## config.mk

```make
export PLATFORM = asap7
export DESIGN_NAME = keccak_round_ctrl_flat
export DESIGN_NICKNAME = d
export VERILOG_FILES = /design/src/rtl/keccak_round_ctrl_if.sv /design/src/rtl/keccak_round_ctrl.sv /design/src/flat_wrapper.sv
export SDC_FILE = /design/constraint.sdc
export NUM_CORES = 1
export LEC_CHECK = 0
export BUFFER_PORTS_ARGS = -buffer_cell BUFx2_ASAP7_75t_R
export CAP_MARGIN = 10
export CORE_MARGIN = 1
export CORE_UTILIZATION = 30
export CORNER = WC
export CTS_CLUSTER_DIAMETER = 5
export DETAILED_ROUTE_END_ITERATION = 10
export HOLD_SLACK_MARGIN = 6.0
export PLACE_DENSITY_LB_ADDON = 0.08
export SLEW_MARGIN = 20
export SYNTH_ARGS = -nofsm -noshare
export SYNTH_HDL_FRONTEND = slang
export SYNTH_SLANG_ARGS = --single-unit
export TNS_END_PERCENT = 10
```

## constraint.sdc

```tcl
# times in ps, capacitances in fF
create_clock -name clk -period 620 [get_ports clk]
set_input_delay 93 -clock clk [delete_from_list [all_inputs] [get_ports clk]]
set_output_delay 93 -clock clk [all_outputs]
set_load 2 [all_outputs]
```

## src/rtl/keccak_round_ctrl_if.sv

```systemverilog
// rtl/keccak_round_ctrl_if.sv - request/round/result signals between Keccak round sequencer and its peers
interface keccak_round_ctrl_if;
    logic        in_valid;
    logic        in_ready;
    logic        stall;
    logic        load_en;
    logic        round_en;
    logic [4:0]  round_idx;
    logic        last_round;
    logic [63:0] iota_rc;
    logic        out_valid;
    logic        out_ready;

    modport master (
        output in_valid, stall, out_ready,
        input  in_ready, load_en, round_en, round_idx, last_round, iota_rc, out_valid
    );

    modport slave (
        input  in_valid, stall, out_ready,
        output in_ready, load_en, round_en, round_idx, last_round, iota_rc, out_valid
    );
endinterface

```

## src/rtl/keccak_round_ctrl.sv

```systemverilog
// rtl/keccak_round_ctrl.sv - Keccak-f[1600] round sequencer with 7-lane rc(t) LFSR iota constant generator
module keccak_round_ctrl #(
    parameter int NUM_ROUNDS = 24
) (
    input logic               clk,
    input logic               rst,
    keccak_round_ctrl_if.slave bus
);

    localparam logic [1:0] ST_IDLE  = 2'd0;
    localparam logic [1:0] ST_LOAD  = 2'd1;
    localparam logic [1:0] ST_ROUND = 2'd2;
    localparam logic [1:0] ST_DONE  = 2'd3;

    localparam logic [4:0] LAST_IDX = 5'(NUM_ROUNDS - 1);

    logic [1:0]      state;
    logic [1:0]      state_nxt;
    logic [4:0]      cnt;
    logic [6:0][7:0] lane;
    logic [6:0][7:0] lane_adv;
    logic [6:0][7:0] lane_seed;
    logic            advance;
    logic            restart;

    // One rc(t) step on x^8+x^6+x^5+x^4+1; bit0 is the current rc output.
    function automatic logic [7:0] lfsr_step(input logic [7:0] r);
        return {r[6:0], 1'b0} ^ (r[7] ? 8'h71 : 8'h00);
    endfunction

    function automatic logic [7:0] lfsr_step7(input logic [7:0] r);
        logic [7:0] v;
        v = r;
        for (int i = 0; i < 7; i++) begin
            v = lfsr_step(v);
        end
        return v;
    endfunction

    // Lane j starts j steps ahead, so after r rounds it sits at step j+7r.
    always_comb begin
        for (int j = 0; j < 7; j++) begin
            lane_seed[j] = 8'h01 << j;
            lane_adv[j]  = lfsr_step7(lane[j]);
        end
    end

    assign advance = (state == ST_ROUND) && !bus.stall;
    assign restart = (state == ST_DONE) && bus.out_ready;

    always_comb begin
        state_nxt = state;
        case (state)
            ST_IDLE:  if (bus.in_valid) state_nxt = ST_LOAD;
            ST_LOAD:  state_nxt = ST_ROUND;
            ST_ROUND: if (advance && cnt == LAST_IDX) state_nxt = ST_DONE;
            ST_DONE:  if (bus.out_ready) state_nxt = ST_IDLE;
            default:  state_nxt = ST_IDLE;
        endcase
    end

    // The final round re-seeds immediately so DONE already presents RC[0].
    always_ff @(posedge clk) begin
        if (rst) begin
            state <= ST_IDLE;
            cnt   <= 5'd0;
            lane  <= lane_seed;
        end else begin
            state <= state_nxt;
            if (advance) begin
                if (cnt == LAST_IDX) begin
                    cnt  <= 5'd0;
                    lane <= lane_seed;
                end else begin
                    cnt  <= cnt + 5'd1;
                    lane <= lane_adv;
                end
            end else if (restart) begin
                cnt  <= 5'd0;
                lane <= lane_seed;
            end
        end
    end

    always_comb begin
        bus.iota_rc = 64'd0;
        for (int j = 0; j < 7; j++) begin
            bus.iota_rc[(1 << j) - 1] = lane[j][0];
        end
    end

    assign bus.in_ready   = (state == ST_IDLE);
    assign bus.load_en    = (state == ST_LOAD);
    assign bus.round_en   = advance;
    assign bus.round_idx  = cnt;
    assign bus.last_round = advance && (cnt == LAST_IDX);
    assign bus.out_valid  = (state == ST_DONE);

endmodule

```

## src/flat_wrapper.sv

```systemverilog
// flat-port wrapper written by rule: the top's interface ports become plain ports
module keccak_round_ctrl_flat 
#(
    parameter int NUM_ROUNDS = 24
)
  (clk, rst, bus_in_valid, bus_stall, bus_out_ready, bus_in_ready, bus_load_en, bus_round_en, bus_round_idx, bus_last_round, bus_iota_rc, bus_out_valid);
  keccak_round_ctrl_if bus_i ();
  input logic clk;
  input logic rst;
  input wire logic [$bits(bus_i.in_valid)-1:0] bus_in_valid;
  input wire logic [$bits(bus_i.stall)-1:0] bus_stall;
  input wire logic [$bits(bus_i.out_ready)-1:0] bus_out_ready;
  output wire logic [$bits(bus_i.in_ready)-1:0] bus_in_ready;
  output wire logic [$bits(bus_i.load_en)-1:0] bus_load_en;
  output wire logic [$bits(bus_i.round_en)-1:0] bus_round_en;
  output wire logic [$bits(bus_i.round_idx)-1:0] bus_round_idx;
  output wire logic [$bits(bus_i.last_round)-1:0] bus_last_round;
  output wire logic [$bits(bus_i.iota_rc)-1:0] bus_iota_rc;
  output wire logic [$bits(bus_i.out_valid)-1:0] bus_out_valid;
  assign bus_i.in_valid = bus_in_valid;
  assign bus_i.stall = bus_stall;
  assign bus_i.out_ready = bus_out_ready;
  assign bus_in_ready = bus_i.in_ready;
  assign bus_load_en = bus_i.load_en;
  assign bus_round_en = bus_i.round_en;
  assign bus_round_idx = bus_i.round_idx;
  assign bus_last_round = bus_i.last_round;
  assign bus_iota_rc = bus_i.iota_rc;
  assign bus_out_valid = bus_i.out_valid;
  keccak_round_ctrl #(.NUM_ROUNDS(NUM_ROUNDS)) u_core (.clk(clk), .rst(rst), .bus(bus_i));
endmodule
```

Yosys cells after proc, flatten, opt, wreduce, memory -nomap -nowiden
Index checks and enable logic that the tools add are counted.
{"block": "word_totals", "reg_bits": 63, "in_bits": 5}
{"block": "op_classes", "add_sub_neg": 1, "n_eq_ne": 7, "n_mux": 59, "bitwise_logic": 49, "n_reduce_logical": 7}
{"operator": "$xor 8x8->8", "count": 49}
{"operator": "$mux 7", "count": 49}
{"operator": "$mux 56", "count": 3}
{"operator": "$mux 5", "count": 3}
{"operator": "$pmux 2 s4", "count": 1}
{"operator": "$mux 2", "count": 3}
{"operator": "$ne 2x2->1 const B", "count": 3}
{"operator": "$add 5x1->5 const B", "count": 1}
{"operator": "$eq 5x5->1 const B", "count": 1}
{"operator": "$eq 2x2->1 const B", "count": 2}
{"operator": "$logic_and 1x1->1", "count": 3}
{"operator": "$reduce_and 3->1", "count": 1}
{"operator": "$eq 2x1->1 const B", "count": 1}
{"operator": "$logic_not 2->1", "count": 1}
{"operator": "$reduce_bool 2->1", "count": 1}
{"operator": "$logic_not 1->1", "count": 1}

Longest topological paths before layout
Gate-level depths: netlist (run 1).
{"block": "depth", "depth_word": 16, "mapped_depth": 8, "mapped_depth_nobuf": 6}

Worst setup path before layout (run 1)
Ideal clock, no wire load.
{"block": "synth_path", "kind": "register to register", "from": "reg u_core.cnt[0] (netlist: u_core.bus.round_idx[0])", "to": "reg u_core.lane[42] in the netlist's numbering", "setup_ps": 7.9, "arrival_ps": 406.0, "required_ps": 612.1, "slack_ps": 206.1, "stages_incl_launch_ff": 8, "cell_sequence": "DFFHQNx1 OR3x2 OR3x1 BUFx6f AND2x4 OA21x2 OA211x2 BUFx6f"}
{"block": "synth_between", "elab_chain_len": 3}
{"element": "start: declaration", "line": "keccak_round_ctrl.sv:19", "source": "logic [4:0] cnt;"}
{"element": "start signal: assignment", "line": "keccak_round_ctrl.sv:75", "source": "cnt <= cnt + 5'd1;"}
{"element": "$eq 5x5->1", "line": "keccak_round_ctrl.sv:71", "source": "if (cnt == LAST_IDX) begin"}
{"element": "$mux 56", "line": "keccak_round_ctrl.sv:71"}
{"element": "$mux 56", "line": "keccak_round_ctrl.sv:70", "source": "if (advance) begin"}
{"element": "end signal: assignment", "line": "keccak_round_ctrl.sv:67", "source": "lane <= lane_seed;"}
{"element": "end signal: assignment", "line": "keccak_round_ctrl.sv:73", "source": "lane <= lane_seed;"}
{"element": "end signal: assignment", "line": "keccak_round_ctrl.sv:76", "source": "lane <= lane_adv;"}
{"element": "end: declaration", "line": "keccak_round_ctrl.sv:20", "source": "logic [6:0][7:0] lane;"}
No other way between the ends.
A chain may end at the register's enable or synchronous reset.

Final worst setup path (run 1)
{"block": "layout_path", "from": "reg u_core.cnt[0] (netlist: u_core.bus.round_idx[0])", "to": "out bus_last_round"}
{"block": "layout_between", "elab_chain_len": 2}
{"element": "$eq 5x5->1", "line": "keccak_round_ctrl.sv:96", "source": "assign bus.last_round = advance && (cnt == LAST_IDX);"}
{"element": "$logic_and 1x1->1", "line": "keccak_round_ctrl.sv:96"}
{"element": "end: declaration", "line": "flat_wrapper.sv:17", "source": "output wire logic [$bits(bus_i.last_round)-1:0] bus_last_round;"}
No other way between the ends.

==> flow_summary.ini, run 1 <==
[routing]
wl_m4_um = 59
wl_m2_um = 517
m3WireLength_um = 477
detail_route.wl_per_cell_um = 1.941
vias = 3527
drc = 0
routed_wl_um = 1116
viasPerCell = 6.134
drt.antenna.violating_nets = 0
dr.first_iter.drc_count = 35
drt-pass1-iter-count = 3

[timing]
worstMarginPinSlew_ps = 226.6
finalCritPeriodShare_pct = 87.87
finalHoldViolCount = 0
tns_ps = 0
relSlewSlack_pct = 29.20
rsz0062_at_grt = false
max_freq_ghz = 1.836
skew_ps = 6.910
setup_viol = 0
min_period_ps = 544.8
slew_violations = 0

[power]
peakVddDrop_v = 0.001038
p_leak_uw = 0.8908
power.density_nw_per_um2 = 4074

[yosys]
avgSynthCellArea_sq_um = 0.1379
yosysTopAreaCell = DFFHQNx1
synth_area_leaders = DFFHQNx1 29%, XNOR2x2 23%, OAI22x1 9.3%
synth_cells = 456
async_reset_ff_share_pct = 0
synth_ff_type = DFFHQNx1
netlist_area_sq_um = 62.90
yosys_warnings = 1
ys_ff_latch = 63
synth_top_area_share_pct = 29.21
synth_cell_types = 35
yosysMostFrequentCell = XNOR2x2
yosysSeqAreaShare_pct = 29.21
synthTopCellsByCount = 92 x XNOR2x2, 73 x BUFx2, 63 x DFFHQNx1, 40 x OAI22x1, 28 x AND2x2

[placed_design]
numPortBuffers = 21
hpwl_um = 787.2
post-place-cells = 559
gp_congestion = 0.5299
placement.cell_area_sq_um = 63.38

[layout]
area.growth.synth_to_final_pct = 4.173
diodes = 0
layout-drive-gt1-share_pct = 42.64
fin_cells = 575
final_area_sq_um = 65.52
nets = 469

[clock_network]
cts_tree = done
cts_buffers = 9
path_clk_slew_ps = 35
cts_setup_buffers = 0
ctsResizeCount = 0
cts-root-buf = BUFx4
clock-sinks = 63
htreeDepth = 3
clk_latency_ps = 92
cts_buffer_depth = 2
hold_buffers = 0

[critical_path]
critPathLaunchType = register
worst-endpoint-required_ps = 527
cp-end-kind = output pin
worstPathArrival_ps = 452
crit_path_cell_trace = OR3x2 -> OR3x1 -> NOR2x1 -> BUFx2
critPathMaxFanout = 10
crit_path_max_incr_delay_ps = 104
cp_slowest_cell = DFFHQNx1
path_class = register to output pin

[floorplanning]
core_area_sq_um = 206.3
die_area_sq_um = 271.6
ios = 79
placementRows = 53
fp.dieH_um = 16.48
die_w_um = 16.48
initial_core_util_pct = 30.49

[global_route]
grt_pass1_wl_um = 1715
first_global_vias = 3423
gr-total-overflow = 0
gr-usage-all-layers_pct = 5.140
grt_max_degree = 38

[job]
cap_violations = 0

[run_status]
outcome = completed

[hold_path]
min_path_type = primary input to register
-- placed cells by master (no fill, tap or decap), drive strengths merged --
master  instances
AOI211          1
AO32            6
OA211           4
INV            24
AOI21           3
OAI21           3
AND3           27
AND4            1
XOR2           17
OR4             5
AND2           29
OA21            4
AO21           10
BUF            45
OR3            10
NOR3            4
XNOR2          92
DFFHQN         63
TIELO          57
AO22            1
OAI22          40
NAND2          19
NOR2            4
-- metrics by stage --
| step | util [%] | worst slack [ps] | total power (uW) | hold WS (ps) |
|---|---|---|---|---|
| finish | 31.76 | 75.21 | 266.9 | 25.52 |
| global route | 31.76 | 54.37 | 275.4 | 21.28 |
| CTS | 31.76 | 68.82 | 268.9 | 22.59 |
| detailed placement | 30.72 | 108.8 | 184.4 | 92.71 |
| global placement | 30.72 | 113.9 | 184.6 | 91.33 |
| floorplan | - | 206.1 | 184.7 | 86.52 |
-- report_power, final --
| part | switching (uW) | internal [uW] | leakage, uW | total, uW |
|---|---|---|---|---|
| combinational | 31.8 | 40.1 | 0.685 | 72.6 |
| sequential | 6.22 | 102 | 0.166 | 108 |
| clock | 35.8 | 50.5 | 0.0389 | 86.4 |
| total | 73.8 | 192 | 0.891 | 267 |
-- registers in the layout, indices dropped and copies added, names as in the netlist --
register              cells
u_core.bus.iota_rc        7
u_core.state              2
u_core.bus.round_idx      5
u_core.lane              49
-- area by class of cell --
| class | count | area [sq um] |
|---|---|---|
| inverter | 24 | 1.196 |
| clock buffer | 16 | 2.143 |
| sequential | 63 | 18.37 |
| multi-input combinational | 280 | 36.04 |
| tie | 57 | 2.493 |
| tap | 106 | 3.091 |
| fill | 963 | 140.8 |
| timing repair buffer | 29 | 2.187 |
-- worst max-delay path, delay by kind of cell (launching register included) --
kind / cells / cell delay, ps
and+or+nand+nor: 3 / 211
DFF: 1 / 104
buffers and inverters: 1 / 42
-- worst paths after layout --
kind | start | end | slack (ps) | cells after the start
hold reg to reg | u_core.lane[46] | u_core.lane[46] | 92 | 1
hold / removal | bus_out_ready | u_core.state[1] | 26 | 2
setup / recovery | u_core.bus.round_idx[0] | bus_last_round | 75 | 4
setup reg to reg | u_core.bus.round_idx[0] | u_core.lane[31] | 103 | 5
-- cell families after synthesis --
logic type / share of synthesized area, %
AOI/OAI and AO/OA: 14.77
buffers and inverters: 13.42
and+or+nand+nor: 14.74
DFF: 29.21
other: 0.06954
xor gates and xnor gates: 27.79
-- layer usage --
metal  global-route usage (%)  vias up  part of all wire (%)
M1                          -     1400                     -
M2                      12.18     1938                    46
M3                      8.890      132                    43
M4                      1.766       57                   5.3
M5                      2.563        0                   5.6
M6                          0        0                     0
M7                          0        -                     0
Note: power is estimated with default switching activity, not from simulation.
==> run 2: changes to the inputs <==
==> constraint.sdc (replaced) <==
# times in ps, capacitances in fF
create_clock -name clk -period 510 [get_ports clk]
set_input_delay 76.5 -clock clk [delete_from_list [all_inputs] [get_ports clk]]
set_output_delay 76.5 -clock clk [all_outputs]
set_load 2 [all_outputs]
==> run 2 against run 1 <==
Effect of this change:
- register-to-register slack worse by 48 ps
- die area is the same
- non-clock buffer count increased by 7
- setup slack got worse by 29 ps
- largest cell class unchanged
==> flow_summary.ini, run 2 (synthesized netlist as in run 1, its figures left out) <==
[layout]
area.growth.synth_to_final_pct = 4.010
nets = 476
layout-drive-gt1-share_pct = 43.58
final_common_cell = XNOR2x2
num-fill-cells = 971
fin_cells = 581
layout_common_cells = 92 x XNOR2x2, 63 x DFFHQNx1, 57 x TIELOx1
top_register = u_core.lane
largest_reg_flops = 49
diodes = 0

[floorplanning]
core_area_sq_um = 206.3
ios = 79
fp.dieH_um = 16.48
die_area_sq_um = 271.6
die_w_um = 16.48
initial_core_util_pct = 30.49
placementRows = 53

[routing]
drc = 0
vias = 3519
routed_wl_um = 1110
detail_route.wl_per_cell_um = 1.910
dr.first_iter.drc_count = 44
drt-pass1-iter-count = 3
drt.antenna.violating_nets = 0
viasPerCell = 6.057

[timing]
skew_ps = 5.376
finalHoldViolCount = 0
rsz0062_at_grt = false
worstMarginPinSlew_ps = 150.4
setup_viol = 0
relSlewSlack_pct = 53.01
slew_violations = 0
min_period_ps = 464.1
max_freq_ghz = 2.155
hold_slack_ps = 27.84
tns_ps = 0
finalCritPeriodShare_pct = 91.01

[placed_design]
gp_congestion = 0.5134
hpwl_um = 772.1
post-place-cells = 562
numPortBuffers = 21

[critical_path]
path_common_cell = OR3x2
critPathMaxFanout = 6
cp_slowest_cell = DFFHQNx1
rrSetupSlack_ps = 55
critPathLaunchType = register
crit_path_max_incr_delay_ps = 92
path_class = register to output pin
worstReg2RegStart = u_core.bus.round_idx[1]
critPathBufInv = 1
cp-end-kind = output pin
worst-endpoint-required_ps = 434
worstPathArrival_ps = 388
crit_start = u_core.bus.round_idx[1]
crit_path_cell_trace = OR3x2 -> OR3x2 -> NOR2x1 -> BUFx2
path_delay_family = simple AND/OR/NAND/NOR gates

[clock_network]
cts_buffer_depth = 2
htreeDepth = 3
cts-root-buf = BUFx4
clock-sinks = 63
cts_tree = done
clk_latency_ps = 92
path_clk_slew_ps = 33
cts_buffers = 9

[power]
p_int_uw = 210.0
seq_power_share_pct = 43.8
comb_power_share_pct = 29.6
p_switching_uw = 88.00
swShare_pct = 29.44
p_leak_uw = 0.8859
pwr-share-clk_pct = 26.6
peakVddDrop_v = 0.001125
power.density_nw_per_um2 = 4569

[run_status]
outcome = completed

[hold_path]
hp-start = rst
min_path_type = primary input to register

[global_route]
grt_max_degree = 38
grt_pass1_wl_um = 1747
gr-usage-all-layers_pct = 5.200
first_global_vias = 3433
gr-total-overflow = 0

[job]
cap_violations = 0
==> run 2: final timing paths <==
path	cells past startpoint	to
max	4	bus_last_round
max reg2reg	6	u_core.lane[30]
min	2	u_core.bus.round_idx[1]
min reg2reg	1	u_core.lane[46]
==> run 2: worst reg2reg max path: stages (launching register included) <==
cell and delay (ps):
DFFHQNx1 92, OR3x2 74, OR3x2 67, BUFx2 49, NAND2x2 67, BUFx2 72
OAI22x1 25
==> run 2: through the flow <==
stage          utilization [%]  instance area (sq um)  power [uW]  setup slack [ps]
3_5_place_dp             30.84                  63.63       224.1             48.15
4_1_cts                  31.57                  65.13       301.4             7.918
2_1_floorplan                -                  65.35       224.3             96.12
5_1_grt                  31.71                  65.42       309.2             26.17
3_3_place_gp             30.84                  63.63       224.5             54.46
6_report                 31.71                  65.42       298.9             45.86
==> run 2: power by group through the flow <==
| stage | Combinational [uW] | Clock (uW) | Sequential, uW |
|---|---|---|---|
| 4_1_cts | 88.8 | 81.4 | 131 |
| 3_3_place_gp | 88.9 | 0 | 136 |
| 6_report | 88.4 | 79.4 | 131 |
| 2_1_floorplan | 90.0 | 0 | 134 |
| 5_1_grt | 92.6 | 85.0 | 132 |
| 3_5_place_dp | 88.4 | 0 | 136 |
==> run 2: layer usage <==
metal | GRT usage [%] | vias up | wire length [um]
M5 | 2.350 | 0 | 61
M1 | - | 1413 | -
M6 | 0 | 0 | 0
M2 | 12.54 | 1907 | 509
M4 | 2.163 | 59 | 70
M7 | 0 | - | 0
M3 | 8.721 | 140 | 468
==> run 2: final cells by class <==
type | count | area [sq um] | share of cell area (%)
Sequential cell | 63 | 18.37 | 28.08
Clock buffer | 15 | 1.487 | 2.273
Tap cell | 106 | 3.091 | 4.725
Tie cell | 57 | 2.493 | 3.811
Inverter | 24 | 1.196 | 1.828
Timing Repair Buffer | 36 | 2.726 | 4.168
Multi-Input combinational cell | 280 | 36.06 | 55.11
==> run 2: repair_timing <==
| item | in CTS | in global routing |
|---|---|---|
| hold buffers | 0 | 1 |
| gates cloned | 0 | 0 |
| gates resized for setup | 1 | 0 |
| endpoints found under the hold margin | 0 | 1 |
| setup endpoints to repair | 1 | 1 |
| setup buffers | 0 | 3 |
| pin swaps | 0 | 1 |
==> run 3: changes to the inputs <==
--- a/config.mk
+++ b/config.mk
@@ -7,6 +7,8 @@
 export LEC_CHECK = 0
 export BUFFER_PORTS_ARGS = -buffer_cell BUFx2_ASAP7_75t_R
 export CAP_MARGIN = 10
+export CELL_PAD_IN_SITES_DETAIL_PLACEMENT = 1
+export CELL_PAD_IN_SITES_GLOBAL_PLACEMENT = 1
 export CORE_MARGIN = 1
 export CORE_UTILIZATION = 30
 export CORNER = WC
==> run 3 against run 2 <==
Effect of this change:
- count of clock-buffer cells in the layout unchanged
- register-to-register slack improved by 21 ps
- worst hold slack got worse by 16 ps
- setup slack got worse by 17 ps
- clock skew increased by 0.38 ps
- non-clock buffer count decreased by 2
- via count increased by 0.17%
- sequential share of layout area increased by 0.056 points
==> flow_summary.ini, run 3 (synthesized netlist as in run 1, its figures left out) <==
[power]
power.density_nw_per_um2 = 4598
p_total_uw = 300.2
p_leak_uw = 0.8839
pwr-share-clk_pct = 26.8
p_switching_uw = 86.94
swShare_pct = 28.96
comb_power_share_pct = 29.5
seq_power_share_pct = 43.7
p_int_uw = 212.4
peakVddDrop_v = 0.001171

[hold_path]
worstHoldPathCells = 2
min_path_type = primary input to register

[critical_path]
critPathLaunchType = register
cp-end-kind = output pin
path_class = register to output pin
reg2reg_depth = 5
critPathMaxFanout = 6
worst-endpoint-required_ps = 434
worstPathArrival_ps = 404

[layout]
area.growth.synth_to_final_pct = 3.802
layout_common_cells = 92 x XNOR2x2, 63 x DFFHQNx1, 57 x TIELOx1
final_common_cell = XNOR2x2
diodes = 0
nets = 474
num-fill-cells = 1126
layout-drive-gt1-share_pct = 43.34
largest_reg_flops = 49
top_register = u_core.lane
fin_cells = 579
final_area_sq_um = 65.29

[clock_network]
cts-root-buf = BUFx4
htreeDepth = 3
clk_latency_ps = 90
cts_tree = done
clock-sinks = 63
path_clk_slew_ps = 32
hold_buffers = 0
cts_buffer_depth = 2
cts_buffers = 9

[floorplanning]
ios = 79
placementRows = 53
die_area_sq_um = 271.6
core_area_sq_um = 206.3
die_w_um = 16.48
fp.dieH_um = 16.48
initial_core_util_pct = 30.49

[routing]
wl_m2_um = 502
drt-pass1-iter-count = 2
m3WireLength_um = 526
drc = 0
wl_m4_um = 61
dr.first_iter.drc_count = 29
vias = 3525
detail_route.wl_per_cell_um = 1.971
viasPerCell = 6.088
routed_wl_um = 1141
drt.antenna.violating_nets = 0

[placed_design]
gp_congestion = 0.5262
hpwl_um = 844.5
numPortBuffers = 21
placement.cell_area_sq_um = 63.74
post-place-ws_ps = 68.37
post-place-cells = 564

[timing]
setup_viol = 0
tns_ps = 0
max_freq_ghz = 2.080
worstMarginPinSlew_ps = 152.9
fin_ws_ps = 29.25
rsz0062_at_grt = false
skew_ps = 5.756
finalCritPeriodShare_pct = 94.27
min_period_ps = 480.8
relSlewSlack_pct = 52.23
finalHoldViolCount = 0
slew_violations = 0

[global_route]
grt_pass1_wl_um = 1806
gr-total-overflow = 0
grt_max_degree = 38
first_global_vias = 3570
gr-usage-all-layers_pct = 5.362

[job]
cap_violations = 0

[run_status]
outcome = completed
[run 3: cell count changes in the layout (fill, tap and decap cells not counted), sizes merged]
cell	before	now
BUF	51	49
[run 3: critical path, cell delays in order (launching register included)]
cell and delay, ps:
DFFHQNx1 90, OR3x2 74, OR3x2 80, NOR2x1 30, BUFx2 39
[run 3: final cells by class]
cell class	count	area [sq um]	area share [%]
timing repair buffer	34	2.552	3.908
tap	106	3.091	4.734
clock buffer	15	1.531	2.345
multi-input combinational	280	36.06	55.23
tie	57	2.493	3.819
inverter	24	1.196	1.831
sequential	63	18.37	28.14
[run 3: power by group through the flow]
| stage | Sequential, uW | Combinational (uW) | Clock [uW] |
|---|---|---|---|
| after floorplan | 134 | 90.0 | 0 |
| after global placement | 136 | 89.0 | 0 |
| after detailed placement | 136 | 88.8 | 0 |
| after CTS | 131 | 89.4 | 83.3 |
| after global routing | 132 | 93.2 | 87.2 |
| final | 131 | 88.6 | 80.6 |
[run 3: worst paths after layout]
check                                       end               startpoint  slack, ps
worst max-delay path             bus_last_round  u_core.bus.round_idx[1]         29
worst min-delay path            u_core.state[1]            bus_out_ready         12
worst max register to register  u_core.lane[20]  u_core.bus.round_idx[1]         76
worst min register to register  u_core.lane[46]          u_core.lane[46]         94
[run 3: routing by layer]
metal	up-vias	share of wire, %	global-route usage, %
M2	1950	44	12.02
M6	0	0	0
M7	-	0	0
M1	1409	-	-
M4	51	5.3	1.825
M3	115	46	10.21
M5	0	4.5	2.243
[run 3: metrics by stage]
step           utilization [%]  hold slack, ps
6_report                 31.64           12.08
5_1_grt                  31.64           7.290
4_1_cts                  31.64           8.210
3_5_place_dp             30.90           93.31
3_3_place_gp             30.90           93.12
2_1_floorplan                -           79.90
[run 3: repair_timing]
| item | 4_1_cts | 5_1_grt |
|---|---|---|
| gates resized for setup | 0 | 1 |
| setup endpoints to repair | 0 | 1 |
| setup buffers | 0 | 0 |
